### config.mk
export PLATFORM = asap7
export DESIGN_NAME = vigenere_cipher_stream
export DESIGN_NICKNAME = d
export VERILOG_FILES = /design/src/rtl/vigenere_cipher_stream.sv
export SDC_FILE = /design/constraint.sdc
export NUM_CORES = 1
export LEC_CHECK = 0
export BUFFER_PORTS_ARGS = -buffer_cell BUFx2_ASAP7_75t_R
export CORE_MARGIN = 1.5
export CORE_UTILIZATION = 60
export CORNER = TC
export DETAILED_ROUTE_END_ITERATION = 8
export PLACE_DENSITY_LB_ADDON = 0.25
export SLEW_MARGIN = 40
export SYNTH_ARGS = -nofsm -noshare
export SYNTH_HDL_FRONTEND = slang
export SYNTH_SLANG_ARGS = --single-unit
### constraint.sdc
# times in ps, capacitances in fF
create_clock -name clk -period 1440 [get_ports clk]
set_clock_uncertainty 5 [all_clocks]
set_input_delay 288 -clock clk [delete_from_list [all_inputs] [get_ports clk]]
set_output_delay 288 -clock clk [all_outputs]
set_load 2 [all_outputs]
### src/rtl/vigenere_cipher_stream.sv
// vigenere_cipher_stream: streaming Vigenere cipher over ASCII bytes with a programmable key.
// Ports:
//   clk, rst                 rising-edge clock, asynchronous active-high reset
//   key_we/key_addr/key_data write one key shift entry (0..25, 26..31 folded down)
//   len_we/len_data          write the active key length (clamped to 1..KEY_LEN)
//   mode                     0 = encrypt, 1 = decrypt, sampled per accepted beat
//   s_valid/s_ready/s_data/s_last  input byte stream
//   m_valid/m_ready/m_data/m_last  output byte stream, one registered stage
module vigenere_cipher_stream #(
    parameter int KEY_LEN       = 8,
    parameter int DEFAULT_SHIFT = 3,
    localparam int AW           = $clog2(KEY_LEN)
) (
    input  logic          clk,
    input  logic          rst,
    input  logic          key_we,
    input  logic [AW-1:0] key_addr,
    input  logic [4:0]    key_data,
    input  logic          len_we,
    input  logic [AW:0]   len_data,
    input  logic          mode,
    input  logic          s_valid,
    output logic          s_ready,
    input  logic [7:0]    s_data,
    input  logic          s_last,
    output logic          m_valid,
    input  logic          m_ready,
    output logic [7:0]    m_data,
    output logic          m_last
);
    localparam logic [4:0]  DEF = 5'(DEFAULT_SHIFT);
    localparam logic [AW:0] KL  = (AW + 1)'(KEY_LEN);

    logic [4:0]    key [KEY_LEN];
    logic [AW:0]   klen;
    logic [AW-1:0] pos;
    logic [4:0]    k, sh, off, rot;
    logic [5:0]    sum;
    logic [7:0]    base, enc;
    logic          upper, lower, letter, in_xfer, pos_end;

    assign s_ready = !m_valid || m_ready;
    assign in_xfer = s_valid && s_ready;

    // Decrypt shifts by the additive inverse so one adder serves both modes.
    always_comb begin
        k       = key[pos];
        sh      = mode ? (k == 5'd0 ? 5'd0 : 5'd26 - k) : k;
        upper   = s_data >= 8'h41 && s_data <= 8'h5a;
        lower   = s_data >= 8'h61 && s_data <= 8'h7a;
        letter  = upper || lower;
        base    = upper ? 8'h41 : 8'h61;
        off     = 5'(s_data - base);
        sum     = {1'b0, off} + {1'b0, sh};
        rot     = sum >= 6'd26 ? 5'(sum - 6'd26) : sum[4:0];
        enc     = letter ? base + {3'b000, rot} : s_data;
        pos_end = ({1'b0, pos} + (AW + 1)'(1)) == klen;
    end

    always_ff @(posedge clk or posedge rst) begin
        if (rst) begin
            m_valid <= 1'b0;
            m_data  <= 8'h00;
            m_last  <= 1'b0;
        end else if (in_xfer) begin
            m_valid <= 1'b1;
            m_data  <= enc;
            m_last  <= s_last;
        end else if (m_ready) begin
            m_valid <= 1'b0;
        end
    end

    // Configuration writes restart the key and win over any same-cycle advance.
    always_ff @(posedge clk or posedge rst) begin
        if (rst) begin
            for (int i = 0; i < KEY_LEN; i++) key[i] <= DEF;
            klen <= (AW + 1)'(1);
            pos  <= '0;
        end else begin
            if (key_we) key[key_addr] <= key_data >= 5'd26 ? key_data - 5'd26 : key_data;
            if (len_we) klen <= len_data == '0 ? (AW + 1)'(1) : (len_data > KL ? KL : len_data);
            if (key_we || len_we) pos <= '0;
            else if (in_xfer && s_last) pos <= '0;
            else if (in_xfer && letter) pos <= pos_end ? '0 : pos + AW'(1);
        end
    end
endmodule

### asap7_excerpts/config.mk
# Excerpt of asap7/config.mk
# A value set with ?= is a default, which the design's own settings replace.
export DONT_USE_CELLS          = *x1p*_ASAP7* *xp*_ASAP7*
export DONT_USE_CELLS          += SDF* ICG*
export MIN_ROUTING_LAYER       ?= M2
export MIN_CLK_ROUTING_LAYER   ?= M4
export MAX_ROUTING_LAYER       ?= M7
### asap7_excerpts/tech.lef
# Excerpt of asap7/lef/asap7_tech_1x_201209.lef
LAYER M2
  TYPE ROUTING ;
  DIRECTION HORIZONTAL ;
  WIDTH 0.018 ;
  PITCH 0.045 0.036 ;
END M2
LAYER M3
  TYPE ROUTING ;
  DIRECTION VERTICAL ;
  PITCH 0.036 ;
  WIDTH 0.018 ;
END M3
LAYER M4
  TYPE ROUTING ;
  DIRECTION HORIZONTAL ;
  PITCH 0.048 ;
  WIDTH 0.024 ;
END M4
LAYER M5
  TYPE ROUTING ;
  DIRECTION VERTICAL ;
  PITCH 0.048 ;
  WIDTH 0.024 ;
END M5
LAYER M6
  TYPE ROUTING ;
  DIRECTION HORIZONTAL ;
  PITCH 0.064 ;
  WIDTH 0.032 ;
END M6
LAYER M7
  TYPE ROUTING ;
  DIRECTION VERTICAL ;
  PITCH 0.064 ;
  WIDTH 0.032 ;
  TYPE ROUTING ;
  DIRECTION VERTICAL ;
END M7
# Excerpt of asap7/lef/asap7sc7p5t_28_R_1x_220121a.lef
SITE asap7sc7p5t
  CLASS CORE ;
  SIZE 0.054 BY 0.270 ;
END asap7sc7p5t
### asap7_excerpts/setRC.tcl
# Excerpt of asap7/setRC.tcl
# Resistance in kohm and capacitance in fF, per um of wire. Final timing uses extracted values instead.
set_layer_rc -layer M2 -resistance 4.62311E-02 -capacitance 1.84542E-01
set_layer_rc -layer M3 -resistance 3.63251E-02 -capacitance 1.53955E-01
set_layer_rc -layer M4 -resistance 2.03083E-02 -capacitance 1.89434E-01
set_layer_rc -layer M5 -resistance 1.93005E-02 -capacitance 1.71593E-01
set_layer_rc -layer M6 -resistance 1.18619E-02 -capacitance 1.76146E-01
set_layer_rc -layer M7 -resistance 1.25311E-02 -capacitance 1.47030E-01
set_wire_rc -signal -resistance 3.23151E-02 -capacitance 1.73323E-01
set_wire_rc -clock -resistance 5.13971E-02 -capacitance 1.44549E-01
### asap7_excerpts/cells.lib
/* Excerpt of the cell library that the flow read, with its values unchanged. It holds, for a
   selection of cell families, the type with the most total area after synthesis (run 1). It also
   covers part of the worst setup path after layout (run 1). Some of that path's arcs have their
   delay table, with only the index points near the path's slews and loads. Where several tables fit
   an arc's edges, the slowest sets its delay; tables that set no delay on this path are left out.
   Further tables are examples, with their first few index points only. Units and nominal
   conditions, the same in each file, are given once. Other cells, attributes and tables are
   omitted. */
/* asap7/lib/NLDM/asap7sc7p5t_AO_RVT_TT_nldm_211120.lib.gz */
library (asap7sc7p5t_AO_RVT_TT_nldm_211120) {
  delay_model : table_lookup;
  capacitive_load_unit (1,ff);
  leakage_power_unit : "1pW";
  time_unit : "1ps";
  voltage_unit : "1V";
  input_threshold_pct_fall : 50;
  input_threshold_pct_rise : 50;
  nom_temperature : 25;
  nom_voltage : 0.7;
  output_threshold_pct_fall : 50;
  output_threshold_pct_rise : 50;
  slew_lower_threshold_pct_fall : 10;
  slew_lower_threshold_pct_rise : 10;
  slew_upper_threshold_pct_fall : 90;
  slew_upper_threshold_pct_rise : 90;
  operating_conditions (PVT_0P7V_25C) {
    process : 1;
    temperature : 25;
    voltage : 0.7;
  }
  cell (AO21x1_ASAP7_75t_R) {
    area : 0.08748;
    leakage_power () {
      value : 121.333;
    }
    pin (Y) {
      direction : output;
      function : "(A1 * A2) + (B)";
      max_capacitance : 46.08;
    }
    pin (A1) {
      direction : input;
      capacitance : 0.556025;
    }
    pin (A2) {
      direction : input;
      capacitance : 0.57002;
    }
    pin (B) {
      direction : input;
      capacitance : 0.570737;
    }
  }
}
/* asap7/lib/NLDM/asap7sc7p5t_INVBUF_RVT_TT_nldm_220122.lib.gz */
library (asap7sc7p5t_INVBUF_RVT_TT_nldm_211120) {
  lu_table_template (delay_template_7x7_x1) {
    variable_1 : input_net_transition;
    variable_2 : total_output_net_capacitance;
  }
  cell (BUFx2_ASAP7_75t_R) {
    area : 0.0729;
    pin (Y) {
      direction : output;
      function : "A";
      max_capacitance : 92.16;
      timing () {
        related_pin : "A";
        timing_sense : positive_unate;
        timing_type : combinational;
        cell_rise (delay_template_7x7_x1) {
          index_1 ("5, 10");
          index_2 ("1.44, 2.88, 5.76");
          values ( \
            "17.1391, 20.4947, 26.5415", \
            "18.9382, 22.2233, 28.3809" \
          );
        }
      }
    }
    pin (A) {
      direction : input;
      capacitance : 0.534279;
    }
  }
  cell (INVx1_ASAP7_75t_R) {
    area : 0.04374;
    pin (Y) {
      direction : output;
      function : "!A";
      max_capacitance : 46.08;
      timing () {
        related_pin : "A";
        timing_sense : negative_unate;
        timing_type : combinational;
        cell_fall (delay_template_7x7_x1) {
          index_1 ("5, 10, 20, 40");
          index_2 ("5.76, 11.52");
          values ( \
            "22.4237, 41.1426", \
            "24.1492, 42.761", \
            "27.697, 46.399", \
            "35.049, 53.655" \
          );
        }
      }
    }
    pin (A) {
      direction : input;
      capacitance : 0.619928;
    }
  }
}
/* asap7/lib/NLDM/asap7sc7p5t_OA_RVT_TT_nldm_211120.lib.gz */
library (asap7sc7p5t_OA_RVT_TT_nldm_211120) {
  lu_table_template (delay_template_7x7_x1) {
    variable_1 : input_net_transition;
    variable_2 : total_output_net_capacitance;
  }
  cell (OA211x2_ASAP7_75t_R) {
    area : 0.11664;
    pin (Y) {
      direction : output;
      function : "(A1 * B * C) + (A2 * B * C)";
      max_capacitance : 92.16;
      timing () {
        related_pin : "B";
        timing_sense : positive_unate;
        timing_type : combinational;
        when : "(A1 * A2 * C)";
        cell_fall (delay_template_7x7_x1) {
          index_1 ("10, 20");
          index_2 ("1.44, 2.88, 5.76, 11.52");
          values ( \
            "36.8354, 40.8781, 47.2683, 57.9714", \
            "40.1358, 44.159, 50.5925, 61.3056" \
          );
        }
      }
    }
    pin (A1) {
      direction : input;
      capacitance : 0.488092;
    }
    pin (A2) {
      direction : input;
      capacitance : 0.516908;
    }
    pin (B) {
      direction : input;
      capacitance : 0.393812;
    }
    pin (C) {
      direction : input;
      capacitance : 0.404454;
    }
  }
  cell (OA21x2_ASAP7_75t_R) {
    area : 0.10206;
    leakage_power () {
      value : 177.822;
    }
    pin (Y) {
      direction : output;
      function : "(A1 * B) + (A2 * B)";
      max_capacitance : 92.16;
    }
    pin (A1) {
      direction : input;
      capacitance : 0.554684;
    }
    pin (A2) {
      direction : input;
      capacitance : 0.584891;
    }
    pin (B) {
      direction : input;
      capacitance : 0.572654;
    }
  }
}
/* asap7/lib/NLDM/asap7sc7p5t_SEQ_RVT_TT_nldm_220123.lib */
library (asap7sc7p5t_SEQ_RVT_TT_nldm_220123) {
  power_lut_template (passive_power_template_7x1) {
    variable_1 : input_transition_time;
  }
  cell (DFFASRHQNx1_ASAP7_75t_R) {
    area : 0.37908;
    leakage_power () {
      value : 288.555;
    }
    pin (QN) {
      direction : output;
      function : "IQN";
      max_capacitance : 46.08;
    }
    pin (CLK) {
      direction : input;
      capacitance : 0.462899;
      internal_power () {
        when : "(!D * !RESETN * !SETN * !QN)";
        rise_power (passive_power_template_7x1) {
          index_1 ("5, 10, 20");
          values ( \
            "0.267014, 0.264108, 0.259228" \
          );
        }
      }
    }
    pin (D) {
      direction : input;
      capacitance : 0.561679;
    }
    pin (RESETN) {
      direction : input;
      capacitance : 0.73979;
    }
    pin (SETN) {
      direction : input;
      capacitance : 1.07945;
    }
    ff (IQN,IQNN) {
      clear : "!SETN";
      clocked_on : "CLK";
      next_state : "!D";
      preset : "!RESETN";
    }
  }
}
/* asap7/lib/NLDM/asap7sc7p5t_SIMPLE_RVT_TT_nldm_211120.lib.gz */
library (asap7sc7p5t_SIMPLE_RVT_TT_nldm_211120) {
  lu_table_template (delay_template_7x7_x1) {
    variable_1 : input_net_transition;
    variable_2 : total_output_net_capacitance;
  }
  power_lut_template (power_template_7x7_x1) {
    variable_1 : input_transition_time;
    variable_2 : total_output_net_capacitance;
  }
  cell (AND2x2_ASAP7_75t_R) {
    area : 0.08748;
    pin (Y) {
      direction : output;
      function : "(A * B)";
      max_capacitance : 92.16;
      timing () {
        related_pin : "A";
        timing_sense : positive_unate;
        timing_type : combinational;
        cell_fall (delay_template_7x7_x1) {
          index_1 ("10, 20, 40");
          index_2 ("1.44, 2.88, 5.76");
          values ( \
            "21.725, 24.9537, 30.1952", \
            "25.4196, 28.5315, 33.8085", \
            "32.0602, 35.2617, 40.5906" \
          );
        }
      }
    }
    pin (A) {
      direction : input;
      capacitance : 0.483326;
    }
    pin (B) {
      direction : input;
      capacitance : 0.526322;
    }
  }
  cell (FAx1_ASAP7_75t_R) {
    area : 0.20412;
    pin (CON) {
      direction : output;
      function : "(!A * !B) + (!A * !CI) + (!B * !CI)";
      max_capacitance : 46.08;
    }
    pin (SN) {
      direction : output;
      function : "(A * B * !CI) + (A * !B * CI) + (!A * B * CI) + (!A * !B * !CI)";
      max_capacitance : 46.08;
      timing () {
        related_pin : "B";
        timing_sense : positive_unate;
        timing_type : combinational;
        when : "(A * !CI)";
        cell_fall (delay_template_7x7_x1) {
          index_1 ("10, 20");
          index_2 ("2.88, 5.76");
          values ( \
            "79.4036, 132.903", \
            "82.1265, 135.714" \
          );
        }
      }
    }
    pin (A) {
      direction : input;
      capacitance : 1.82696;
    }
    pin (B) {
      direction : input;
      capacitance : 1.99671;
    }
    pin (CI) {
      direction : input;
      capacitance : 1.49446;
    }
  }
  cell (NAND2x1_ASAP7_75t_R) {
    area : 0.08748;
    leakage_power () {
      value : 91.2355;
    }
    pin (Y) {
      direction : output;
      function : "(!A) + (!B)";
      max_capacitance : 46.08;
      internal_power () {
        related_pin : "B";
        rise_power (power_template_7x7_x1) {
          index_1 ("5, 10, 20");
          index_2 ("0.72, 1.44");
          values ( \
            "0.193895, 0.201608", \
            "0.186267, 0.19231", \
            "0.178721, 0.183319" \
          );
        }
      }
    }
    pin (A) {
      direction : input;
      capacitance : 0.990183;
    }
    pin (B) {
      direction : input;
      capacitance : 0.990331;
    }
  }
  cell (OR4x1_ASAP7_75t_R) {
    area : 0.10206;
    pin (Y) {
      direction : output;
      function : "(A) + (B) + (C) + (D)";
      max_capacitance : 46.08;
      timing () {
        related_pin : "A";
        timing_sense : positive_unate;
        timing_type : combinational;
        cell_fall (delay_template_7x7_x1) {
          index_1 ("40, 80");
          index_2 ("0.72, 1.44");
          values ( \
            "40.6072, 44.657", \
            "49.3428, 53.5045" \
          );
        }
      }
    }
    pin (A) {
      direction : input;
      capacitance : 0.596175;
    }
    pin (B) {
      direction : input;
      capacitance : 0.551855;
    }
    pin (C) {
      direction : input;
      capacitance : 0.547777;
    }
    pin (D) {
      direction : input;
      capacitance : 0.567232;
    }
  }
}
Word-level counts from Yosys, hierarchy flattened
Cells that the tools add are included.
{"block": "word_totals", "ff_bits": 57, "in_bits": 28}
{"block": "op_classes", "n_addsub": 8, "n_lt_le_gt_ge": 10, "eq_ne": 1, "n_mux": 20, "n_bitwise": 2, "reduce_logical": 14}
{"op": "40-bit bitwise mux", "count": 1}
{"op": "5-bit two-way mux", "count": 7}
{"op": "8-bit by 7-bit >= comparator with 1-bit output (second input constant)", "count": 2}
{"op": "8-bit by 7-bit less-or-equal comparator with 1-bit output (second input constant)", "count": 2}
{"op": "5-bit binary-select mux with 3-bit select", "count": 1}
{"op": "5-bit demux with 3-bit select", "count": 1}
{"op": "3-bit two-way mux", "count": 4}
{"op": "5-bit subtractor (second input constant)", "count": 2}
{"op": "7-bit by 5-bit adder with 8-bit output", "count": 1}
{"op": "4-bit >= comparator (second input constant)", "count": 2}
{"op": "4-bit two-way mux", "count": 2}
{"op": "8-bit two-way mux", "count": 1}
{"op": "3-bit NOT with 4-bit output", "count": 2}
{"op": "5-bit by 5-bit adder with 6-bit output", "count": 1}
{"op": "6-bit by 5-bit >= comparator with 1-bit output (second input constant)", "count": 1}
{"op": "1-bit logical AND", "count": 6}
{"op": "6-bit two-way mux", "count": 1}
{"op": "5-bit >= comparator (second input constant)", "count": 1}
{"op": "5-bit zero test", "count": 1}
{"op": "5-bit subtractor", "count": 1}
{"op": "5-bit subtractor (first input constant)", "count": 1}
{"op": "3-bit by 1-bit adder with 4-bit output (second input constant)", "count": 1}
{"op": "4-bit == test", "count": 1}
{"op": "4-bit > comparator (second input constant)", "count": 1}
{"op": "8 further kinds", "count": 11}

Depth between registers and ports, before layout
Gate-level depths: netlist (run 1).
{"block": "logic_depth", "ltp_word": 12, "ltp_mapped": 19}

Worst setup path after synthesis (run 1)
OpenSTA, ideal clock, no wires.
{"block": "synth_path", "path_kind": "in2reg", "startpoint": "in s_data[0]", "endpoint": "reg m_data[3]", "setup_time_ps": 26.7, "arrival_ps": 641.3, "t_required_ps": 1408.3, "slack_ps": 767.0, "stages": 12, "path_cell_list": "BUFx2 OR3x1 XNOR2x2 OR2x2 AO21x2 OA211x2 XNOR2x1 OA211x2 BUFx6f OA21x2 OA211x2 AOI211x1"}
{"block": "synth_via", "elab_chain_cells": 6, "word_cells_on_any_way": 14}
{"element": "from (decl)", "line": "24", "rtl": "input logic [7:0] s_data,"}
{"element": "5-bit subtractor", "line": "53", "rtl": "off = 5'(s_data - base);"}
{"element": "5-bit by 5-bit adder with 6-bit output", "line": "54", "rtl": "sum = {1'b0, off} + {1'b0, sh};"}
{"element": "5-bit subtractor / 6-bit by 5-bit >= comparator with 1-bit output (equally long branches)", "line": "55", "rtl": "rot = sum >= 6'd26 ? 5'(sum - 6'd26) : sum[4:0];"}
{"element": "5-bit two-way mux", "line": "55"}
{"element": "7-bit by 5-bit adder with 8-bit output", "line": "56", "rtl": "enc = letter ? base + {3'b000, rot} : s_data;"}
{"element": "8-bit two-way mux *", "line": "56"}
{"element": "to (signal assigned)", "line": "67", "rtl": "m_data <= enc;"}
{"element": "to (decl)", "line": "28", "rtl": "output logic [7:0] m_data,"}
Every way passes the cells marked *; elsewhere a longest branch is shown, timed or not.
A chain may end at the register's enable or synchronous reset.

Worst setup path after layout (run 1)
{"block": "layout_path", "startpoint": "in mode", "endpoint": "reg m_data[3]"}
{"block": "layout_via", "elab_chain_cells": 6, "word_cells_on_any_way": 7}
{"element": "from (decl)", "line": "21", "rtl": "input logic mode,"}
{"element": "5-bit two-way mux *", "line": "48", "rtl": "sh = mode ? (k == 5'd0 ? 5'd0 : 5'd26 - k) : k;"}
{"element": "5-bit by 5-bit adder with 6-bit output *", "line": "54"}
{"element": "5-bit subtractor / 6-bit by 5-bit >= comparator with 1-bit output (equally long branches)", "line": "55"}
{"element": "5-bit two-way mux *", "line": "55"}
{"element": "7-bit by 5-bit adder with 8-bit output *", "line": "56"}
{"element": "8-bit two-way mux *", "line": "56"}
Marked as above.

The excerpt's cells in the synthesized netlist (run 1)
{"cell_type": "DFFASRHQNx1", "count": 57, "total_area_um2": 21.608}
{"cell_type": "NAND2x1", "count": 52, "total_area_um2": 4.549}
{"cell_type": "OA21x2", "count": 37, "total_area_um2": 3.776}
{"cell_type": "AO21x1", "count": 40, "total_area_um2": 3.499}
{"cell_type": "AND2x2", "count": 25, "total_area_um2": 2.187}
{"cell_type": "INVx1", "count": 36, "total_area_um2": 1.575}
{"cell_type": "OA211x2", "count": 13, "total_area_um2": 1.516}
{"cell_type": "BUFx2", "count": 12, "total_area_um2": 0.875}
{"cell_type": "OR4x1", "count": 6, "total_area_um2": 0.612}
{"cell_type": "FAx1", "count": 1, "total_area_um2": 0.204}
{"cell_type": "types not in the excerpt (35)", "count": 161, "total_area_um2": 18.342}
{"cell_type": "all cells", "count": 440, "total_area_um2": 58.743}

Worst setup path after layout (run 1), arc by arc
With extracted wires. A load is pins plus wire; the timer also models wire resistance, so a delay can differ from the table's value at that load.
{"block": "layout_path_start", "path_kind": "in2reg", "input_arrival_ps": 288.0}
{"cell_type": "BUFx2", "pins": "A to Y", "edges": "rise to rise", "wire_delay_in_ps": 0.1, "input_transition_ps": 0.2, "load_fF": 2.69, "cell_delay_ps": 18.3}
{"cell_type": "INVx1", "pins": "A to Y", "edges": "rise to fall", "wire_delay_in_ps": 0.2, "input_transition_ps": 16.1, "load_fF": 8.12, "cell_delay_ps": 33.3}
{"cell_type": "OR4x1", "pins": "A to Y", "edges": "fall to fall", "wire_delay_in_ps": 1.0, "input_transition_ps": 60.8, "load_fF": 0.63, "cell_delay_ps": 44.6}
{"cell_type": "AND2x2", "pins": "A to Y", "edges": "fall to fall", "wire_delay_in_ps": 0.1, "input_transition_ps": 14.0, "load_fF": 2.04, "cell_delay_ps": 24.5}
{"cell_type": "FAx1", "pins": "B to SN", "edges": "fall to fall", "wire_delay_in_ps": 0.1, "input_transition_ps": 12.2, "load_fF": 5.70, "cell_delay_ps": 130.0}
{"cell_type": "OR2x2", "pins": "A to Y", "edges": "fall to fall", "wire_delay_in_ps": 0.5, "input_transition_ps": 167.7, "load_fF": 1.14, "cell_delay_ps": 47.8}
{"cell_type": "OA211x2", "pins": "B to Y", "edges": "fall to fall", "wire_delay_in_ps": 0.1, "input_transition_ps": 14.0, "load_fF": 5.43, "cell_delay_ps": 47.6}
{"cell_type": "OA21x2", "pins": "A2 to Y", "edges": "fall to fall", "wire_delay_in_ps": 0.5, "input_transition_ps": 29.7, "load_fF": 1.64, "cell_delay_ps": 31.6}
{"cell_type": "OA211x2", "pins": "A1 to Y", "edges": "fall to fall", "wire_delay_in_ps": 0.1, "input_transition_ps": 12.7, "load_fF": 1.09, "cell_delay_ps": 32.6}
{"cell_type": "AOI211x1", "pins": "C to Y", "edges": "fall to rise", "wire_delay_in_ps": 0.1, "input_transition_ps": 14.1, "load_fF": 0.61, "cell_delay_ps": 14.0}
{"block": "layout_capture", "arrival_ps": 715.1, "t_required_ps": 1475.3, "slack_ps": 760.2}

==> results of run 1 <==
-- cell type report --
class	count	area (um2)
Tie cell	57	2.49
Clock buffer	13	1.47
Timing Repair Buffer	44	3.94
Tap cell	72	2.10
Inverter	38	1.76
Clock inverter	2	0.190
Multi-Input combinational cell	325	33.3
Sequential cell	57	21.6
Fill cell	500	29.2
-- placed cells by master (no fill, tap or decap), types with 2 or more instances in the layout --
cell / netlist / layout
DFFASRHQNx1_ASAP7_75t_R: 57 / 57
TIEHIx1_ASAP7_75t_R: 1 / 57
NAND2x1_ASAP7_75t_R: 52 / 52
BUFx2_ASAP7_75t_R: 12 / 47
AO21x1_ASAP7_75t_R: 40 / 40
OA21x2_ASAP7_75t_R: 37 / 37
INVx1_ASAP7_75t_R: 36 / 35
NOR2x1_ASAP7_75t_R: 30 / 30
AND2x2_ASAP7_75t_R: 25 / 25
OR3x1_ASAP7_75t_R: 22 / 22
OR2x2_ASAP7_75t_R: 18 / 18
OA211x2_ASAP7_75t_R: 13 / 13
AND3x1_ASAP7_75t_R: 10 / 10
AND4x1_ASAP7_75t_R: 9 / 9
XNOR2x2_ASAP7_75t_R: 8 / 8
OAI21x1_ASAP7_75t_R: 6 / 6
OR4x1_ASAP7_75t_R: 6 / 6
XOR2x2_ASAP7_75t_R: 5 / 5
NOR3x1_ASAP7_75t_R: 5 / 5
AOI21x1_ASAP7_75t_R: 5 / 5
AO32x1_ASAP7_75t_R: 4 / 4
OAI22x1_ASAP7_75t_R: 4 / 4
BUFx10_ASAP7_75t_R: 0 / 4
NAND3x1_ASAP7_75t_R: 3 / 3
AO22x1_ASAP7_75t_R: 3 / 3
BUFx6f_ASAP7_75t_R: 3 / 3
INVx2_ASAP7_75t_R: 1 / 2
AO33x2_ASAP7_75t_R: 2 / 2
OA31x2_ASAP7_75t_R: 2 / 2
AO31x2_ASAP7_75t_R: 2 / 2
AOI22x1_ASAP7_75t_R: 2 / 2
BUFx16f_ASAP7_75t_R: 0 / 2
-- logic make-up (layout without fill, tap and decap cells) --
family	after synthesis	after routing	share of synthesized area [%]
flip-flops	57	57	36.8
XOR/XNOR	14	14	3.85
other	1	57	0.0745
adder cells (fa/ha/maj)	2	2	0.571
buffers and inverters	57	97	6.40
AO/OA/AOI/OAI	125	125	23.4
AND/OR/NAND/NOR	184	184	29.0
-- power breakdown --
part / internal, uW / leakage (uW) / switching, uW / total, uW
Sequential: 50.5 / 0.0101 / 6.43 / 57.0
Clock: 18.5 / 0.00207 / 17.7 / 36.3
Combinational: 35.6 / 0.0339 / 34.8 / 70.4
Total: 105 / 0.0461 / 59.0 / 164
-- layer usage --
metal  vias up  wire length (um)  share of wire [%]
M1        1636                 -                  -
M2        2345               404                 37
M3         265               556                 51
M4          19               113                 10
M5           0                21                1.9
M6           0                 0                  0
M7           -                 0                  0
-- worst register-to-register path: stages, from the launching register on --
cell                     delay [ps]
DFFASRHQNx1_ASAP7_75t_R          91
BUFx6f_ASAP7_75t_R               36
AND2x2_ASAP7_75t_R               25
AO21x1_ASAP7_75t_R               23
OAI22x1_ASAP7_75t_R              19
NOR3x1_ASAP7_75t_R               37
AND3x1_ASAP7_75t_R               31
OR4x1_ASAP7_75t_R                38
AND2x2_ASAP7_75t_R               25
FAx1_ASAP7_75t_R                130
OR2x2_ASAP7_75t_R                48
OA211x2_ASAP7_75t_R              48
OA21x2_ASAP7_75t_R               32
OA211x2_ASAP7_75t_R              33
AOI211x1_ASAP7_75t_R             14
-- per-stage QoR --
| stage | hold WS, ps | total power [uW] | cells | instance area (um2) | setup slack (ps) |
|---|---|---|---|---|---|
| 2_1_floorplan | 50.1 | 121 | 496 | 61.2 | 767 |
| 3_3_place_gp | 52.4 | 127 | 588 | 64.2 | 706 |
| 3_5_place_dp | 52.7 | 128 | 591 | 64.6 | 697 |
| 4_1_cts | 51.1 | 163 | 606 | 66.3 | 766 |
| 5_1_grt | 52.9 | 169 | 608 | 66.9 | 756 |
| 6_report | 50.7 | 164 | 608 | 66.9 | 760 |
-- sequential cells by signal, summed over array words and instances, names as in the netlist --
| signal | flops |
|---|---|
| key | 40 |
| m_data | 8 |
| klen | 4 |
| pos | 3 |
| m_last | 1 |
| m_valid | 1 |
-- worst max-delay path by stage --
| stage | to | slack (ps) | depth (start not counted) |
|---|---|---|---|
| final | m_data[3] | 760 | 10 |
| after detailed placement | m_data[3] | 697 | 10 |
| after global routing | m_data[3] | 756 | 10 |
| after floorplan | m_data[3] | 767 | 12 |
| after global placement | m_data[3] | 706 | 10 |
| after CTS | m_data[3] | 766 | 10 |
==> results, run 1 <==
- A synthesized cell averages 0.134 um2.
- The detail route stage leaves a number of antenna-violating nets equal to 0.
- Counting instances, the worst hold path has a depth of 1.
- Along the worst path, the maximum fanout reaches 10.
- TritonCTS built the clock tree.
- The fraction of final layout cells with drive strength greater than 1 is 33.8%.
- The cell at the root of the clock tree is BUFx2_ASAP7_75t_R.
- The cell with the most instances on the worst path is OA211x2_ASAP7_75t_R.
- At the end of routability-driven placement, the weighted congestion stood at 0.551.
- For this design, the sink count on the clock tree is 57.
- After clock tree synthesis, the clock-pin slew on the worst setup and hold paths is 30 ps.
- Together, buffers and inverters on the worst path number 2.
- Ranked by total cell area, the synthesized netlist is headed by DFFASRHQNx1_ASAP7_75t_R 37%, NAND2x1_ASAP7_75t_R 7.7%, OA21x2_ASAP7_75t_R 6.4%.
- The path type of the worst setup path is in2reg.
- IR analysis of the VDD net gives a maximum drop of 728 uV.
- The final antenna diode count is 0.
- The die covers 166 um2.
- The path with the worst hold slack has its endpoint at m_data[1].
- The worst setup path is captured at a flip-flop.
- The number of global-route vias before repair came to 3866.
- The maximum level of the CTS H-tree is 3.
- For the final routed database, the setup TNS stands at 0 ps.
- Buffers inserted during clock tree synthesis total 9.
- The start point of the worst min-delay path is m_data[1].
- The length of the first detailed-routing pass in iterations is 4.
- The measured slew at the worst slew-check pin is 170 ps.
- The cell leakage power is 0.0461 uW.
- In the synthesized netlist, the cells that appear most often are 57 x DFFASRHQNx1_ASAP7_75t_R, 52 x NAND2x1_ASAP7_75t_R, 40 x AO21x1_ASAP7_75t_R.
- The arrival time at the worst endpoint is 715 ps.
- The final-report setup violation count is 0.
- The worst reg2reg path startpoint is pos[0].
- STA classifies the critical path startpoint as a primary input.
- The initial core utilization is 61.2%.
- The first-pass GRT wire length is 1790 um.
- The total track usage is 8.15%.
- The floorplan step set the die height to 12.9 um.
- The final net count is 561.
- The via count normalized by instance count is 7.01.
- Walking the worst path, the cells encountered are BUFx2 -> INVx1 -> OR4x1 -> AND2x2 -> FAx1 -> OR2x2 -> OA211x2 -> OA21x2 -> OA211x2 -> AOI211x1.
- For this run, the top clock speed supported by timing is 1470 MHz.
- Synthesis handed over a netlist of 440 instances.
- Cells fill 69.6% of the core in the end.
- The family with the most delay on the worst path is adder cells.
- The number of I/O pins is 39.
- The detailed router finished its first iteration with 74 violations.
- For this run, the number of Yosys warnings is 1.
- The most critical setup path has its startpoint at mode.
- Counting I/O delays and the setup requirement, the final critical path takes 680 ps.
- The number of cells upsized or downsized after cts is 0.
- The share of synthesized area in the top cell type comes to 36.8%.
- During placement, the flow inserted port buffers numbering 38.
- The detailed-route wire length is 1100 um.
- Dividing the detail-routed wire length by the instance count gives 1.80 um.
- The latest clock arrival within the worst-skew pair is 62 ps.
- The prevailing post-synth register cell is DFFASRHQNx1_ASAP7_75t_R.
- Of the synthesized area, sequential elements account for 36.8%.
- Dividing the final minimum period by the clock period gives 47.2%.
- The required time at the endpoint of the critical path is 1475 ps.
- The worst register-to-register path has a setup slack of 785 ps.
- The capturing point of the worst reg2reg path is m_data[3].
- The floorplan step set the die width to 12.9 um.
- The max-slew violation count was 0.
- The largest single stage delay on the critical path is 130 ps.
- The count of final hold-check violations is 0.
- Setup repair after global routing left no endpoint under its margin.
- The worst hold path belongs to the class reg2reg.
- The cell area that synthesis handed to floorplanning was 58.7 um2.
- Synthesis inferred 57 register bits.
- The half-perimeter wire length after detailed placement is 856 um.
- Global routing used 2.06% of the available M4 tracks.
- In this run the post-CTS setup repair buffer count came out at 0.
- The area growth from synthesis to layout is 13.9%.
- The most instantiated library cell after synthesis is DFFASRHQNx1_ASAP7_75t_R.
- For this design the ratio of total power to cell area is 2450 nW/um2.
- The core region is 96.1 um2.
- The normalized max-slew margin is 47.0%.
- The routing usage on M2 is 18.2%.
- The peak-usage layer in the global routing report is M2.
- The max capacitance violation total is 0.
- In the global route stage, M3 resource usage came out at 17.2%.
- The pin count of the biggest net entering global routing is 58.
- Buffers inserted to repair hold after CTS numbered 0.
- The share of flip-flops with an asynchronous set or reset after synthesis is 100%.
- The number of cell instances on the worst register-to-register path is 14.
- The cell taking the most area after synthesis is DFFASRHQNx1_ASAP7_75t_R.
- The row count is 36.
- The cell with the largest stage delay on the worst path is FAx1_ASAP7_75t_R.
- Counting distinct cell types in the post-synthesis netlist gives 45.
- The flow ran to the end, and the final reports show no timing, DRC or antenna violations.
- The remaining design rule violation count is 0.
- The final route contains 4265 vias.
- The global route total overflow is 0.
- The longest clock path from root to sink contains 2 buffers.
Power figures use the tool's default switching activity.
==> run 2: changes to the inputs <==
--- a/config.mk
+++ b/config.mk
@@ -5,9 +5,10 @@
 export SDC_FILE = /design/constraint.sdc
 export NUM_CORES = 1
 export LEC_CHECK = 0
+export ABC_AREA = 1
 export BUFFER_PORTS_ARGS = -buffer_cell BUFx2_ASAP7_75t_R
 export CORE_MARGIN = 1.5
-export CORE_UTILIZATION = 60
+export CORE_UTILIZATION = 55
 export CORNER = TC
 export DETAILED_ROUTE_END_ITERATION = 8
 export PLACE_DENSITY_LB_ADDON = 0.25
==> constraint.sdc (replaced) <==
# times in ps, capacitances in fF
create_clock -name clk -period 570 [get_ports clk]
set_clock_uncertainty 5 [all_clocks]
set_input_delay 114 -clock clk [delete_from_list [all_inputs] [get_ports clk]]
set_output_delay 114 -clock clk [all_outputs]
set_load 2 [all_outputs]
==> run 2 against run 1 <==
Non-clock buffer count up 15; hold slack better by 4.9 ps; final cell count up 21%; clock power rose to 2.9 times the previous value; utilization down 5.1 points; via count up 10%; clock-buffer cell count up 1; cell area up 15%; synthesized cell count up 23%; worst setup slack worse by 730 ps.
==> results, run 2 <==
- The die outline width is 14.1 um (+9.1%).
- The core area is 119 um2 (+24%).
- The critical path buffer and inverter count came to 4 (+2).
- In the layout the commonest cells are 89 x INVx1_ASAP7_75t_R, 81 x NOR2x1_ASAP7_75t_R, 58 x AOI21x1_ASAP7_75t_R.
- The power density over the cells was 6250 nW/um2 (+160%).
- The cell with the largest stage delay on the worst path is FAx1_ASAP7_75t_R.
- The share of synthesized area occupied by flip-flops and latches is 32.0% (-4.7 points).
- The share of the core filled with cells is 64.6% (-5.1 points).
- The TritonCTS clock tree is built.
- The most used flip-flop cell after synthesis is DFFASRHQNx1_ASAP7_75t_R.
- The M4 layer wire length in the routed design is 90 um (-20%).
- The xor and xnor fraction of the mapped netlist area is 4.80% (+0.95 points).
- The latest clock arrival within the worst-skew pair is 63 ps (about the same).
- The maximum fanout along the worst path is 14 (+4).
- The most frequent standard cell in the layout excluding fill and tap cells is INVx1_ASAP7_75t_R.
- The required time at the endpoint of the critical path came to 609 ps (-867 ps).
- The max-slew violation count is 0 (unchanged).
- The global route total overflow is 0 (unchanged).
- By area, the combinational part of the netlist is dominated by compound AO/OA/AOI/OAI gates.
- The number of instances in the synthesized netlist is 540 (+23%).
- The number of sinks driven by the clock tree was 57 (unchanged).
- The mean routed wirelength per cell was 1.67 um (-7.1%).
- The nature of the critical path startpoint is a flip-flop.
- The detailed-route wire length is 1230 um (+13%).
- The register bit count reported by yosys is 57 (unchanged).
- The worst vdd rail ir drop is 4770 uV (+560%).
- The number of buffers inserted by port buffering is 38 (unchanged).
- The length of the first detailed-routing pass in iterations is 3 (-1).
- The sequential standard cell area is 21.6 um2 (unchanged).
- The remaining design rule violation count is 0 (unchanged).
- The pin count of the biggest net entering global routing is 44 (-24%).
- The switching portion of total power is 41.6% (+5.6 points).
- The CTS clock-pin slew for the worst setup and hold paths is 20 ps (-9 ps).
- The top register by number of flip-flops is key.
- Yosys attributes the largest share of cell area to DFFASRHQNx1_ASAP7_75t_R 32%, NOR2x1_ASAP7_75t_R 11%, AOI21x1_ASAP7_75t_R 10%.
- The max capacitance violation total is 0 (unchanged).
- The count of placed standard cells including taps is 710 (+20%).
- The final net count is 680 (+21%).
- The post-synth design cell area came to 67.4 um2 (+15%).
- The number of vias in the routed layout is 4706 (+10%).
- The maximum level of the CTS H-tree is 3 (unchanged).
- The post-cts hold buffer count is 0 (unchanged).
- The first-pass GRT wire length is 2060 um (+15%).
- The largest stage delay on the critical path came to 80 ps (-50 ps).
- The normalized max-slew margin is 50.8% (+3.8 points).
- The final-report setup violation count is 0 (unchanged).
- The initial core utilization is 56.7% (-4.5 points).
- The synthesized-area fraction occupied by ao, oa, aoi and oai cells is 27.1% (+3.7 points).
- The number of flip-flops under the largest register name is 40 (unchanged).
- The number of distinct library cells after synthesis came to 38 (-16%).
- The reg2reg setup slack was 29 ps (-757 ps).
- The number of warning messages in the yosys log is 1 (unchanged).
- The number of cell instances on the worst register-to-register path was 19 (+5).
- The path category of the worst min-delay check is reg2reg.
- The count of final hold-check violations is 0 (unchanged).
- The violation count after the first detailed-routing iteration is 76 (+2.7%).
- The fill cell instance count of the final layout is 661 (+32%).
- The fraction of final layout cells with drive strength greater than 1 was 21.3% (-12 points).
- The number of I/O pins is 39 (unchanged).
- The total track usage is 7.89% (-0.26 points).
- The vertical die dimension came to 14.1 um (+9.1%).
- The area occupied by multi-input gates is 39.1 um2 (+17%).
- The worst register-to-register path begins at pos[0].
- The wire length the detailed router placed on M2 was 469 um (+16%).
- The via count normalized by instance count was 6.39 (-8.8%).
- The start point of the worst min-delay path is m_data[1].
- The share of the synthesized area in the top cell type came to 32.0% (-4.7 points).
- The maximum achievable frequency is 1850 MHz.
- The cell with the most instances on the worst path is AOI21x1_ASAP7_75t_R.
- The flow ran to the end, and the final reports show no timing, DRC or antenna violations.
- The share of flip-flops with an asynchronous set or reset after synthesis is 100% (unchanged).
- The share of synthesized cell area in full adder, half adder and majority cells is 0.303% (-0.27 points).
- The final antenna-violating net count was 0 (unchanged).
- The average cell area after synthesis was 0.125 um2 (-6.4%).
- The measured slew at the worst slew-check pin was 158 ps (-12.2 ps).
- The cell sitting at the root of the clock tree is a BUFx4_ASAP7_75t_R.
- The cell-internal power is 280 uW (+170%).
- By count the netlist is led by 90 x INVx1_ASAP7_75t_R, 81 x NOR2x1_ASAP7_75t_R, 58 x AOI21x1_ASAP7_75t_R.
- The largest registers in the layout are key (40), m_data (8), klen (4).
- The arrival time at the worst endpoint is 580 ps (-135 ps).
- The logic depth of the worst setup path including buffers is 19 (+9).
- The cell leakage power is 0.0540 uW (+17%).
- The half-perimeter wire length after detailed placement is 1010 um (+18%).
- Setup repair after global routing left no endpoint under its margin.
- The worst hold margin is 55.6 ps (+4.93 ps).
- The number of clock buffers inserted by TritonCTS is 9 (unchanged).
- The switching power of the nets is 200 uW (+240%).
- The terminating pin of the worst hold path is m_data[1].
- The share of total power in combinational logic is 48.5% (+5.5 points).
- The row count was 40 (+11%).
- The worst register-to-register path ends at m_data[3].
- The share of synthesized cell area in and, or, nand and nor gates is 25.8% (-3.1 points).
- The maximum clock path buffer count is 2 (unchanged).
- The non-filler instance count after layout is 736 (+21%).
- The number of global-route vias before repair is 4426 (+14%).
- Counting I/O delays and the setup requirement, the final critical path takes 541 ps.
- INVx1_ASAP7_75t_R is the most common cell in the netlist.
- The part of the power in the clock network is 22.0% (-0.2 points).
- The family with the most delay on the worst path is compound AO/OA/AOI/OAI gates.
- The sequential power share was 29.5% (-5.3 points).
- Traced cell by cell, the critical path runs through BUFx6f -> BUFx6f -> NOR2x1 -> OAI21x1 -> AOI21x1 -> NOR2x2 -> NAND3x1 -> AOI21x1 -> FAx1 -> BUFx3 -> AOI21x1 -> AOI21x1 -> NAND2x1 -> AOI21x1 -> OAI21x1 -> INVx2 -> NAND2x1 -> AOI21x1 -> OAI21x1.
- The post-route fraction of the period consumed by the critical path is 94.9%.
- The area growth from synthesis to layout is 13.9% (about the same).
- The M3 layer wire length in the routed design is 633 um (+14%).
- The final RePlAce weighted congestion is 0.553 (+0.45%).
- The hold-critical path depth came to 1 (unchanged).
- The die area is 198 um2 (+19%).
- The largest total area in the synthesized netlist belongs to DFFASRHQNx1_ASAP7_75t_R.
- The critical path is of the reg2reg type.
- The final antenna diode count is 0 (unchanged).
- The worst setup path is captured at a flip-flop.
## run 2: worst reg2reg max path: stages (launching register included)
cell                     delay (ps)
DFFASRHQNx1_ASAP7_75t_R          66
BUFx6f_ASAP7_75t_R               28
BUFx6f_ASAP7_75t_R               27
NOR2x1_ASAP7_75t_R               23
OAI21x1_ASAP7_75t_R              14
AOI21x1_ASAP7_75t_R              21
NOR2x2_ASAP7_75t_R               21
NAND3x1_ASAP7_75t_R              25
AOI21x1_ASAP7_75t_R              23
FAx1_ASAP7_75t_R                 80
BUFx3_ASAP7_75t_R                33
AOI21x1_ASAP7_75t_R              14
AOI21x1_ASAP7_75t_R              17
NAND2x1_ASAP7_75t_R              21
AOI21x1_ASAP7_75t_R              13
OAI21x1_ASAP7_75t_R              29
INVx2_ASAP7_75t_R                17
NAND2x1_ASAP7_75t_R              17
AOI21x1_ASAP7_75t_R              12
OAI21x1_ASAP7_75t_R              15
## run 2: layout make-up
| class | instances | area share (%) |
|---|---|---|
| Multi-Input combinational cell | 371 | 50.9 |
| Sequential cell | 57 | 28.1 |
| Timing Repair Buffer | 59 | 6.30 |
| Inverter | 96 | 5.79 |
| Tie cell | 57 | 3.25 |
| Tap cell | 80 | 3.04 |
| Clock buffer | 14 | 2.32 |
| Clock inverter | 2 | 0.247 |
## run 2: cells by family (layout without fill, tap and decap cells)
logic type                 after synthesis  count (layout)
and+or+nand+nor                        184             184
AOI/OAI and AO/OA                      166             166
buffers and inverters                  111             171
DFF                                     57              57
xor gates and xnor gates                20              20
adders and majority gates                1               1
other                                    1              57
## run 2: power groups by stage
stage	logic [uW]	registers, uW	clock network [uW]
after floorplan	201	141	0
after global placement	222	144	0
after detailed placement	225	144	0
after CTS	226	142	106
after global routing	246	143	111
final	233	142	105
## run 2: worst max path at each step
stage	start	end	slack, ps
floorplan	pos[0]	m_data[3]	43
global placement	pos[0]	m_data[3]	2
detailed placement	pos[0]	m_data[3]	-10
CTS	pos[1]	m_data[3]	2
global route	pos[0]	m_data[3]	0.9
finish	pos[0]	m_data[3]	29
## run 2: routing by layer
| layer | GRT usage, % | vias up | share of wire, % |
|---|---|---|---|
| M5 | 2.43 | 0 | 3.2 |
| M1 | - | 1867 | - |
| M3 | 16.2 | 223 | 51 |
| M7 | 0 | - | 0 |
| M4 | 1.66 | 40 | 7.3 |
| M6 | 0 | 0 | 0 |
| M2 | 18.2 | 2576 | 38 |
## run 2: timing repair
item,in CTS,in global routing
pin swaps,0,4
resized for setup,0,4
endpoints found under the setup margin,2,4
setup buffers,2,8
## run 2: per-stage QoR
stage                     area, um2  TNS, ps  power [uW]  setup slack, ps
after floorplan                69.9        0         342             42.7
after global placement         73.8        0         366             2.22
after detailed placement       73.8    -11.8         370            -9.95
after CTS                      76.0        0         474             1.58
after global routing           76.8        0         500            0.851
final                          76.8        0         480             28.9
